$ cat src/rtl/uart_pkg.sv
// Shared types and constants for the UART peripheral: controller state encoding
// and the supported baud rates.
package uart_pkg;

    typedef enum logic [1:0] {
        IDLE,
        LAUNCH,
        WAIT_BUSY,
        WAIT_DONE
    } uart_tx_ctrl_state_t;

    localparam logic [16:0] UART_BAUD_9600   = 17'd9600;
    localparam logic [16:0] UART_BAUD_19200  = 17'd19200;
    localparam logic [16:0] UART_BAUD_38400  = 17'd38400;
    localparam logic [16:0] UART_BAUD_57600  = 17'd57600;
    localparam logic [16:0] UART_BAUD_115200 = 17'd115200;

    localparam logic [16:0] UART_DEFAULT_BAUD = UART_BAUD_9600;

endpackage

$ cat src/rtl/uart_fifo.sv
// Synchronous FIFO with combinational head read and a flush that clears it in one cycle.
// Shared by the transmit and receive sides of the UART.
module uart_fifo #(
    parameter int WIDTH = 8,
    parameter int DEPTH = 16
) (
    input  logic                   clk,
    input  logic                   rst,
    input  logic                   flush,
    input  logic                   push,
    input  logic [WIDTH-1:0]       wdata,
    input  logic                   pop,
    output logic [WIDTH-1:0]       rdata,
    output logic                   full,
    output logic                   empty,
    output logic [$clog2(DEPTH):0] count
);

    localparam int AW = $clog2(DEPTH);
    localparam logic [AW-1:0] PTR_ONE    = AW'(1);
    localparam logic [AW:0]   CNT_ONE    = (AW+1)'(1);
    localparam logic [AW:0]   FULL_COUNT = (AW+1)'(DEPTH);

    logic [WIDTH-1:0] mem [DEPTH];
    logic [AW-1:0]    wptr;
    logic [AW-1:0]    rptr;
    logic             do_push;
    logic             do_pop;

    assign full    = (count == FULL_COUNT);
    assign empty   = (count == '0);
    // A push during flush is discarded, so the queue is truly empty afterwards.
    assign do_push = push && !full && !flush;
    assign do_pop  = pop && !empty;
    assign rdata   = mem[rptr];

    always_ff @(posedge clk) begin
        if (rst || flush) begin
            wptr  <= '0;
            rptr  <= '0;
            count <= '0;
        end else begin
            if (do_push) wptr <= wptr + PTR_ONE;
            if (do_pop)  rptr <= rptr + PTR_ONE;
            case ({do_push, do_pop})
                2'b10:   count <= count + CNT_ONE;
                2'b01:   count <= count - CNT_ONE;
                default: count <= count;
            endcase
        end
    end

    always_ff @(posedge clk) begin
        if (do_push) mem[wptr] <= wdata;
    end

endmodule

$ cat src/rtl/uart_tx_ctrl.sv
// Transmit-side controller: queues bytes from the register interface and launches them
// one at a time into the UART transmitter, freezing the line configuration per frame.
module uart_tx_ctrl
    import uart_pkg::*;
#(
    parameter int DEPTH        = 16,
    parameter int BUSY_TIMEOUT = 4
) (
    input  logic                   clk_i,
    input  logic                   rst_i,
    input  logic                   wr_valid_i,
    input  logic [7:0]             wr_data_i,
    output logic                   wr_ready_o,
    input  logic                   flush_i,
    input  logic [16:0]            baudrate_i,
    input  logic                   parity_en_i,
    input  logic                   stopbit_i,
    output logic [$clog2(DEPTH):0] count_o,
    output logic [7:0]             tx_data_o,
    output logic                   tx_valid_o,
    input  logic                   tx_busy_i,
    output logic [16:0]            baudrate_o,
    output logic                   parity_en_o,
    output logic                   stopbit_o,
    output logic                   busy_o,
    output logic                   done_o,
    output logic                   err_o
);

    localparam int CW = $clog2(BUSY_TIMEOUT + 1);
    localparam logic [CW-1:0] TMO_LAST = CW'(BUSY_TIMEOUT - 1);
    localparam logic [CW-1:0] TMO_ONE  = CW'(1);

    uart_tx_ctrl_state_t state;
    uart_tx_ctrl_state_t state_nxt;

    logic          fifo_full;
    logic          fifo_empty;
    logic [7:0]    fifo_rdata;
    logic          push_ok;
    logic          pop;
    logic          load;
    logic          tmo_clr;
    logic          tmo_inc;
    logic          set_err;
    logic          done_nxt;
    logic [CW-1:0] tmo_cnt;

    assign push_ok    = wr_valid_i && !fifo_full && !flush_i;
    assign wr_ready_o = !fifo_full;

    uart_fifo #(
        .WIDTH (8),
        .DEPTH (DEPTH)
    ) u_fifo (
        .clk   (clk_i),
        .rst   (rst_i),
        .flush (flush_i),
        .push  (wr_valid_i),
        .wdata (wr_data_i),
        .pop   (pop),
        .rdata (fifo_rdata),
        .full  (fifo_full),
        .empty (fifo_empty),
        .count (count_o)
    );

    always_comb begin
        state_nxt = state;
        pop       = 1'b0;
        load      = 1'b0;
        tmo_clr   = 1'b0;
        tmo_inc   = 1'b0;
        set_err   = 1'b0;
        done_nxt  = 1'b0;
        case (state)
            IDLE: begin
                if (!fifo_empty && !tx_busy_i) begin
                    pop       = 1'b1;
                    load      = 1'b1;
                    state_nxt = LAUNCH;
                end
            end
            LAUNCH: begin
                tmo_clr   = 1'b1;
                state_nxt = WAIT_BUSY;
            end
            WAIT_BUSY: begin
                if (tx_busy_i) begin
                    state_nxt = WAIT_DONE;
                end else if (tmo_cnt == TMO_LAST) begin
                    set_err   = 1'b1;
                    state_nxt = IDLE;
                end else begin
                    tmo_inc = 1'b1;
                end
            end
            WAIT_DONE: begin
                // Queue counts as drained if it is empty or being flushed, unless a byte lands now.
                if (!tx_busy_i) begin
                    state_nxt = IDLE;
                    done_nxt  = (fifo_empty || flush_i) && !push_ok;
                end
            end
            default: state_nxt = IDLE;
        endcase
    end

    always_ff @(posedge clk_i) begin
        if (rst_i) begin
            state       <= IDLE;
            tmo_cnt     <= '0;
            tx_data_o   <= '0;
            baudrate_o  <= UART_DEFAULT_BAUD;
            parity_en_o <= 1'b0;
            stopbit_o   <= 1'b0;
            done_o      <= 1'b0;
            err_o       <= 1'b0;
        end else begin
            state  <= state_nxt;
            done_o <= done_nxt;
            if (tmo_clr)      tmo_cnt <= '0;
            else if (tmo_inc) tmo_cnt <= tmo_cnt + TMO_ONE;
            if (set_err) err_o <= 1'b1;
            // Configuration is only sampled at the pop, so it stays frozen for the whole frame.
            if (load) begin
                tx_data_o   <= fifo_rdata;
                baudrate_o  <= baudrate_i;
                parity_en_o <= parity_en_i;
                stopbit_o   <= stopbit_i;
            end
        end
    end

    assign tx_valid_o = (state == LAUNCH);
    assign busy_o     = (count_o != '0) || (state != IDLE);

endmodule

$ cat config.mk
export PLATFORM = asap7
export DESIGN_NAME = uart_tx_ctrl
export DESIGN_NICKNAME = d
export VERILOG_FILES = /design/src/rtl/uart_pkg.sv /design/src/rtl/uart_fifo.sv /design/src/rtl/uart_tx_ctrl.sv
export SDC_FILE = /design/constraint.sdc
export NUM_CORES = 1
export LEC_CHECK = 0
export BUFFER_PORTS_ARGS = -buffer_cell BUFx2_ASAP7_75t_R
export CELL_PAD_IN_SITES_DETAIL_PLACEMENT = 1
export CELL_PAD_IN_SITES_GLOBAL_PLACEMENT = 2
export CORE_MARGIN = 1
export CORE_UTILIZATION = 36
export CORNER = WC
export CTS_BUF_LIST = BUFx4_ASAP7_75t_R BUFx8_ASAP7_75t_R BUFx16f_ASAP7_75t_R
export CTS_CLUSTER_DIAMETER = 5
export CTS_CLUSTER_SIZE = 24
export DETAILED_ROUTE_END_ITERATION = 16
export PLACE_DENSITY_LB_ADDON = 0.1
export SLEW_MARGIN = 20
export SYNTH_ARGS = -nofsm -noshare
export SYNTH_HDL_FRONTEND = slang
export SYNTH_SLANG_ARGS = --single-unit
export TNS_END_PERCENT = 50
$ cat constraint.sdc
# times in ps, capacitances in fF
create_clock -name clk_i -period 589 [get_ports clk_i]
set_input_delay 88.35 -clock clk_i [delete_from_list [all_inputs] [get_ports clk_i]]
set_output_delay 88.35 -clock clk_i [all_outputs]
set_load 2 [all_outputs]
Yosys cells after proc, flatten, opt, wreduce, memory -nomap -nowiden:

Memory sizes are Yosys's and may differ from the RTL's. A register that Yosys moved wholly into a read port is not among the register bits.
Index checks and enable logic that the tools add are counted.
W data, S select, Z words.

* register bits: 39
* memory bits (writable): 128
* bits of input ports: 32
* output and inout bits: 37
* logic and storage cells: 65
* memories: 1

Memories
* u_fifo.mem: depth 16, bits a word 8, rd ports 1, clocked after memory_dff 1, wr ports 1, RTL line uart_fifo.sv:24 `logic [WIDTH-1:0] mem [DEPTH];`

* add/sub/neg operators: 5
* equality and inequality tests: 10
* multiplexer cells: 17
* bitwise operators: 1
* reduce and logical (&&, ||, !) cells: 21

Operators by type and width (count)
* $mux W1: 11
* $pmux W5 S2: 1
* $add A4 B1 Y4 const B: 2
* $mux W2: 4
* $pmux W2 S4: 1
* $eq A2 B2 Y1 const B: 3
* $add A5 B1 Y5 const B: 1
* $eq A5 B5 Y1 const B: 1
* $logic_and A1 B1 Y1: 5
* $logic_not A1 Y1: 5
* $logic_not A5 Y1: 1
* $reduce_bool A5 Y1: 1
* $sub A5 B1 Y5 const B: 1
* $eq A2 B1 Y1 const B: 2
* $ne A2 B2 Y1 const B: 2
* $reduce_bool A2 Y1: 2
* $add A3 B1 Y3 const B: 1
* $eq A3 B2 Y1 const B: 1
* $logic_or A1 B1 Y1: 3
* $ne A3 B3 Y1 const B: 1
* $reduce_and A3 Y1: 1
* $reduce_or A3 Y1: 1
* $logic_not A2 Y1: 1
* $reduce_or A2 Y1: 1
* $not A1 Y1: 1

Depth between registers and ports, before layout:

Gate-level depths: netlist of the first run.

* depth in word-level cells: 8
* mapped depth: 12
* gate-level depth less buffers: 10

Cells and area by module:

From an unflattened synthesis of the first run, not the netlist that was laid out.

* cells, all modules: 1003
* area, all modules: 125.169 um^2

By module, submodules not included
* uart_fifo: times used 1, cells each 817, area an instance 102.731 um^2, sequential area each 42.282 um^2
* uart_tx_ctrl: times used 1, cells each 186, area an instance 22.439 um^2, sequential area each 9.914 um^2

Least setup slack after synthesis of the first run:

OpenSTA, ideal clock, no wires.

* path kind: register -> register
* from: register u_fifo.count[3]
* to: register u_fifo.count[3]
* setup time: 28.1 ps
* data arrival time: 598.2 ps
* data required time: 560.9 ps
* slack: -37.4 ps
* cell stages (with the launch flop): 12
* path buffers: 1
* period minus slack after synthesis: 626.4 ps
* path through: DFFHQNx1 AND5x2 NOR3x1 BUFx2 AND2x2 FAx1 INVx1 FAx1 AND3x1 AO33x2 XNOR2x1 AND2x2

* word-level cells in the longest chain between the ends: 8
* elaborated cells between the ends (all ways): 16
* those cells by class: add/sub: 2; eq/ne: 3; mux: 3; reduce/logical: 8

Ends and longest elaborated chain
* start: declaration: RTL line uart_fifo.sv:16 `output logic [$clog2(DEPTH):0] count`
* start signal: assignment: RTL line uart_fifo.sv:46 `2'b10: count <= count + CNT_ONE;`
* start signal: assignment: RTL line uart_fifo.sv:47 `2'b01: count <= count - CNT_ONE;`
* start signal: assignment: RTL line uart_fifo.sv:48 `default: count <= count;`
* $logic_not A5 Y1: RTL line uart_fifo.sv:31 `assign empty = (count == '0);`
* $logic_not A1 Y1: RTL line uart_fifo.sv:34, uart_tx_ctrl.sv:78
* $logic_and A1 B1 Y1: RTL line uart_tx_ctrl.sv:78 `if (!fifo_empty && !tx_busy_i) begin`
* $mux W1: RTL line uart_tx_ctrl.sv:78
* $mux W1: RTL line uart_tx_ctrl.sv:76 `case (state)`
* $logic_and A1 B1 Y1: RTL line uart_fifo.sv:34 `assign do_pop = pop && !empty;`
* $eq A2 B1 Y1 or $eq A2 B2 Y1 (tied branches): RTL line uart_fifo.sv:45 `case ({do_push, do_pop})`
* $pmux W5 S2 or $reduce_bool A2 Y1 (tied branches)

Several ways; a longest one is shown, not always the timed one.
A chain may end at the register's enable or synchronous reset.

Final worst setup path of the first run:

* from: register u_fifo.count[1]
* to: register u_fifo.count[3]

Same word-level chain as after synthesis.

==> key figures, run 1 <==
Routing
  • Iter 0 DRT Violations: 158
  • Antenna viol nets, final: 0
  • Via density: between 7 and 8
  • Final Routed Wirelength: between 2 and 3 mm
  • Via count: between 7000 and 8000
  • Wl on M2: 1.29 mm
  • Drt pass-1 iters: 4
  • M4 wire length: 100 um
  • DRC viols: 0
  • WL/cell: between 2 and 2.5 um
  • M3 wire len: ~1.2 mm

Timing
  • Setup Viol. Count Final: 0
  • Max-slew headroom: a little over a quarter
  • Minimum clock period after layout: between 500 and 600 ps
  • Hold Violations, Final: 0
  • RSZ-0062 raised after global routing: no
  • Max frequency: 1770 MHz
  • Clk_skew: approximately 13 ps
  • WHS: approximately 6.6 ps
  • Crit share post-route: a little over nine tenths
  • Worst-Margin Slew: 234 ps
  • Final slew viol count: 0

Floorplanning
  • FP Rows: 67
  • Die H: approximately 20 um
  • Starting density of the core: about 37%
  • Io pins: slightly below 70
  • Core Footprint: 332 um2
  • Die footprint: ~420 um2
  • Die X: slightly above 20 um

Clock tree
  • Clk buf depth: 2
  • CTS clock-pin slew for the worst setup and hold paths: 23 ps
  • CTS tree: built
  • Worst skew pair latency: about 160 ps
  • Clock buffer count from CTS: 17
  • Post-cts sizing count: 0
  • H-tree depth: 4
  • Root Buffer: BUFx4
  • Clock sinks: 175

Worst setup path
  • Critical Path RT: around 720 ps
  • WP data arrival: between 600 and 700 ps
  • Worst r2r src: u_fifo.count[1]
  • Crit start category: register
  • Reg2reg path depth: 10
  • R2r setup slk: ~23 ps
  • Critical Setup Path Class: reg -> reg
  • Worst-path fanout max: 5
  • Crit end category: register
  • R2r endpoint: u_fifo.count[3]

Placement
  • Port Buffer Count: 68
  • Gpl congestion: between 0.5 and 0.6
  • DP Area: roughly 120 um2
  • HPWL Detailed: roughly 1.8 mm

Min path
  • Worst hold stages: 2
  • Hold endpoint: u_fifo.mem[12][4]
  • Min-delay worst type: in -> reg
  • Hold_sp: wr_data_i[4]

Synthesis
  • Post-Syn Instances: between 900 and 1000
  • Yosys top cell area share: about two fifths
  • Synth Net Count: 993
  • Count of different cell masters after synthesis: 35
  • Syn Area/Cell: about 0.13 um2
  • Yosys warns: 1
  • Post-synth top area cell: DFFHQNx1
  • Seq/Total Area, Yosys: around two fifths
  • Synth Cell Area: 122 um2
  • Register bit total from synthesis: 175
  • Largest cells by area after synthesis: DFFHQNx1 (42%), NAND2x1 (11%), OA211x2 (8.7%)

Layout
  • FILL cells: between 2000 and 2500
  • ANT cells: 0
  • Layout Nets: just over 1000
  • Final Cell Area: about 130 um2
  • Area Overhead vs Synth: 8.19%
  • Share of cells above drive strength 1: 35.8%

Power
  • Power per cell area: 5560 mW/mm2
  • Leakage power: 1690 nW
  • Design Power: between 700 and 800 uW
  • Peak supply drop: 2.26 mV

Global route
  • GRT Resource Usage Total: 7.95%
  • Vias in the first global route: 7401
  • Remaining Overflow, GRT: 0
  • First-pass GRT wire length: between 4 and 5 mm
  • Largest net degree at the start of global routing: 59

Run
  • Max_cap viols: 0

Outcome
  • Status: complete, no violations
==> worst max-delay path, stage by stage, from the launching register on <==
cell and delay [ps]:
DFFHQNx1 97, AND5x2 85, NOR3x2 28, AND2x4 38, FAx1 37, INVx1 37
FAx1 55, AND3x1 49, AO33x2 47, XNOR2x1 33, AND2x2 30
==> cells in the mapped netlist (all sizes together) <==
master / instances
OR3: 10
AO21: 68
OAI21: 19
OR5: 3
AOI21: 3
AND2: 7
OR2: 20
AND4: 20
OA21: 61
NOR2: 51
NOR3: 1
AO221: 1
AOI211: 1
AO33: 1
AND3: 15
AO211: 1
INV: 115
NAND2: 155
AND5: 3
DFFHQN: 175
XNOR2: 6
OA33: 14
OA211: 91
BUF: 106
OR4: 10
FA: 2
==> where the power goes <==
part	switching [mW]	leakage [nW]	total, mW	internal [mW]
clock network	0.110	141	0.297	0.186
logic	0.0538	1010	0.114	0.0588
registers	0.0127	539	0.324	0.311
total	0.177	1690	0.734	0.555
==> metal layers <==
metal	track usage, %	vias up	part of all wire, %
M1	-	3233	-
M2	19.8	4521	48
M3	15.2	186	46
M4	1.79	54	3.7
M5	2.01	0	2.4
M6	0	0	0
M7	0	-	0
==> cell type report <==
cell class	count	area, um2	share of cell area, %
Tap cell	134	3.91	2.96
Clock inverter	7	0.437	0.331
Clock buffer	25	6.34	4.80
Inverter	115	5.04	3.82
Sequential cell	175	51.1	38.6
Multi-Input combinational cell	563	56.4	42.7
Timing Repair Buffer	121	8.94	6.77
==> sequential cells by signal, summed over array words and instances (netlist names) <==
signal,flops
u_fifo.count,5
tmo_cnt,3
parity_en_o,1
stopbit_o,1
u_fifo.mem,128
err_o,1
tx_data_o,8
state,2
u_fifo.wptr,4
done_o,1
baudrate_o,17
u_fifo.rptr,4
==> worst max path at each step <==
stage                                from              end  cells after the start
after detailed placement  u_fifo.count[2]  u_fifo.count[3]                     10
after global routing      u_fifo.count[1]  u_fifo.count[3]                     10
final                     u_fifo.count[1]  u_fifo.count[3]                     10
after global placement    u_fifo.count[2]  u_fifo.count[3]                     10
after floorplan           u_fifo.count[2]  u_fifo.count[3]                     11
after CTS                 u_fifo.count[2]  u_fifo.count[3]                     10
==> layout by cell type (no fill, tap or decap), drive strengths merged <==
| cell | Yosys | final |
|---|---|---|
| AO221 | 1 | 1 |
| DFFHQN | 175 | 175 |
| NOR3 | 1 | 1 |
| AOI211 | 1 | 1 |
| AND4 | 20 | 20 |
| BUF | 106 | 146 |
| AO21 | 68 | 68 |
| INV | 115 | 122 |
| NAND2 | 155 | 155 |
| OA211 | 91 | 91 |
| AND2 | 7 | 7 |
| OR2 | 20 | 20 |
| OA21 | 61 | 61 |
| OR4 | 10 | 10 |
| OAI21 | 19 | 19 |
| AND5 | 3 | 3 |
| OA33 | 14 | 14 |
| XNOR2 | 6 | 6 |
| AO211 | 1 | 1 |
| AND3 | 15 | 15 |
| OR5 | 3 | 3 |
| AOI21 | 3 | 3 |
| AO33 | 1 | 1 |
| NOR2 | 51 | 51 |
| OR3 | 10 | 10 |
| FA | 2 | 2 |
==> cells by family (layout without fill, tap and decap cells) <==
kind of cell,after synthesis,after routing,share of synthesized area (%)
AND/OR/NAND/NOR,295,295,21.9
AO/OA/AOI/OAI,260,260,23.0
buffers and inverters,221,268,12.2
flip-flops,175,175,41.8
XOR/XNOR,6,6,0.800
adder cells (fa/ha/maj),2,2,0.334
==> timing repair <==
action | 4_1_cts | 5_1_grt
setup buffers | 0 | 2
endpoints found under the setup margin | 0 | 1
hold buffers | 9 | 10
endpoints found under the hold margin | 32 | 10
==> metrics by stage <==
step | util, % | setup WS [ps] | std cells | TNS, ps
finish | 39.8 | 22.7 | 1140 | 0
detailed placement | 37.3 | 21.0 | 1087 | 0
floorplan | - | -6.79 | 959 | -6.79
global route | 39.8 | 5.39 | 1140 | 0
global placement | 37.3 | 28.4 | 1087 | 0
CTS | 39.5 | 14.4 | 1128 | 0
(Power assumes the default switching activity.)
==> run 2, diff against run 1 <==
--- a/config.mk
+++ b/config.mk
@@ -15,7 +15,7 @@
 export CTS_CLUSTER_DIAMETER = 5
 export CTS_CLUSTER_SIZE = 24
 export DETAILED_ROUTE_END_ITERATION = 16
-export PLACE_DENSITY_LB_ADDON = 0.1
+export PLACE_DENSITY = 0.8
 export SLEW_MARGIN = 20
 export SYNTH_ARGS = -nofsm -noshare
 export SYNTH_HDL_FRONTEND = slang
==> run 2 against run 1 <==
Hold slack lost 2.1 ps; sequential power barely moved; clock skew increased by 0.29 ps; routed wire length fell by 4.0%; combinational power is essentially flat; clock power rose by 5%; global-route usage down 0.37 points; fmax about the same; power rose by 2.0%; largest cell class unchanged.
==> key figures, run 2 (same netlist as run 1, synthesis figures left out) <==
Power
  • Switching portion of total power: about 25%
  • Net switching power: 191 uW
  • Share of total power in sequential cells: between 40% and 50%
  • Power per cell area: 5610 mW/mm2
  • Comb pwr share: around 15%
  • Leakage power: roughly 1700 nW
  • Power Internal: 556 uW
  • Peak supply drop: approximately 2.6 mV
  • Design Power: about 750 uW
  • Clk pwr share: approximately two fifths

Layout
  • Register area: 51.1 um2
  • FILL cells: 2010
  • Layout Nets: slightly above 1000
  • Top Registers: u_fifo.mem (128), baudrate_o (17), tx_data_o (8)
  • Area of the multi-input gates: approximately 56 um2
  • Share of cells above drive strength 1: 35.3%
  • ANT cells: 0
  • Top reg by flops: u_fifo.mem
  • Area Overhead vs Synth: 9.24%
  • Commonest non-fill, non-tap cell in the layout: DFFHQNx1
  • Leading cell types in the layout, fill and taps excluded: DFFHQNx1 (174), NAND2x1 (155), INVx1 (114), BUFx2 (102), OA211x2 (91)
  • Largest register FFs: between 100 and 150

Clock tree
  • H-tree depth: 4
  • Worst skew pair latency: 162 ps
  • CTS clock-pin slew for the worst setup and hold paths: about 24 ps
  • Clock buffer count from CTS: 17
  • CTS tree: built
  • Clock sinks: between 150 and 200
  • Root Buffer: BUFx4
  • Post-cts sizing count: 0
  • Clk buf depth: 2

Timing
  • Worst setup margin: between 20 and 25 ps
  • Crit share post-route: a little over nine tenths
  • Clk_skew: approximately 13 ps
  • Setup Viol. Count Final: 0
  • Max-slew headroom: between 20% and 30%
  • Max frequency: 1770 MHz
  • Worst-Margin Slew: approximately 240 ps
  • RSZ-0062 raised after global routing: no
  • Setup TNS: 0 ps
  • Minimum clock period after layout: 567 ps
  • Final slew viol count: 0
  • Hold Violations, Final: 0

Routing
  • Via count: roughly 8100
  • Via density: just over 7
  • DRC viols: 0
  • Drt pass-1 iters: 4
  • WL/cell: roughly 2.3 um
  • Iter 0 DRT Violations: between 150 and 200
  • Final Routed Wirelength: approximately 2.6 mm
  • Antenna viol nets, final: 0

Floorplanning
  • Starting density of the core: 36.8%
  • Die footprint: 417 um2
  • FP Rows: between 60 and 70
  • Io pins: 69
  • Die X: 20.4 um
  • Core Footprint: 332 um2
  • Die H: about 20 um

Min path
  • Min-delay worst type: in -> reg

Placement
  • DP Worst Slack: 18.1 ps
  • HPWL Detailed: about 1.7 mm
  • Gpl congestion: ~0.55
  • Port Buffer Count: slightly below 70

Global route
  • GRT Resource Usage Total: 7.58%
  • Remaining Overflow, GRT: 0
  • Largest net degree at the start of global routing: 66
  • First-pass GRT wire length: between 3 and 4 mm
  • Vias in the first global route: between 7000 and 8000

Worst setup path
  • Crit end category: register
  • Worst-path fanout max: 5
  • WP data arrival: ~700 ps
  • Critical Path RT: approximately 720 ps
  • Crit start category: register
  • Critical Setup Path Class: reg -> reg

Run
  • Max_cap viols: 0

Outcome
  • Status: complete, no violations
==> run 2: cell count changes in the layout (fill, tap and decap cells not counted), moves of 2 or more <==
| cell | before | now |
|---|---|---|
| BUFx2 | 115 | 102 |
| BUFx6f | 0 | 7 |
| BUFx4 | 7 | 3 |
| INVx2 | 6 | 2 |
| CKINVDCx5p33 | 0 | 3 |
| INVx5 | 0 | 3 |
| INVx3 | 2 | 0 |
| INVx6 | 0 | 2 |
==> run 2: timing repair <==
action / CTS / global route
setup buffers: 0 / 1
hold buffers: 8 / 9
hold endpoints to repair: 20 / 12
endpoints found under the setup margin: 0 / 1
==> run 2: per-stage QoR <==
step | area, um2 | hold slack [ps] | utilization (%) | instances
after floorplan | 122 | 77.4 | - | 959
after global placement | 123 | 79.3 | 37.1 | 1078
after detailed placement | 123 | 80.2 | 37.1 | 1078
after CTS | 132 | 0.973 | 39.7 | 1117
after global routing | 133 | 0.0681 | 40.2 | 1133
final | 133 | 4.55 | 40.2 | 1133
==> run 2: layout make-up <==
| class | count | area share (%) |
|---|---|---|
| repair buffers | 115 | 6.78 |
| inverters | 115 | 3.78 |
| clock buffers | 21 | 4.56 |
| clock inverters | 10 | 1.41 |
| well taps | 134 | 2.93 |
| multi-input cells | 563 | 42.3 |
| flip-flops and latches | 175 | 38.3 |
==> run 2: path summary, 6_finish.rpt <==
kind	start	end	slack, ps	cells after the start
max	u_fifo.count[2]	u_fifo.count[3]	22	10
min	wr_data_i[4]	u_fifo.mem[8][4]	5	2
max reg2reg	u_fifo.count[2]	u_fifo.count[3]	22	10
min reg2reg	u_fifo.mem[6][4]	u_fifo.mem[6][4]	79	1
==> run 2: power groups by stage <==
stage / clock network, mW / logic [mW] / registers, mW
after floorplan: 0 / 0.101 / 0.332
after global placement: 0 / 0.110 / 0.333
after detailed placement: 0 / 0.111 / 0.333
after CTS: 0.315 / 0.112 / 0.324
after global routing: 0.325 / 0.119 / 0.325
final: 0.312 / 0.113 / 0.324
==> run 2: routing by layer <==
| metal | wire length (um) | vias to the layer above | track usage [%] | share of wire (%) |
|---|---|---|---|---|
| M5 | 36 | 0 | 1.48 | 1.4 |
| M4 | 155 | 36 | 1.81 | 6.0 |
| M6 | 0 | 0 | 0 | 0 |
| M3 | 1220 | 258 | 14.9 | 47 |
| M7 | 0 | - | 0 | 0 |
| M2 | 1170 | 4541 | 18.7 | 45 |
| M1 | - | 3219 | - | - |
==> run 2: critical path, stage by stage, from the launching register on <==
cell	delay (ps)
DFFHQNx1	101
AND4x2	78
AO211x2	58
AND2x4	37
FAx1	29
INVx1	37
FAx1	46
AND3x1	36
AO33x2	64
XNOR2x1	19
AND2x2	34
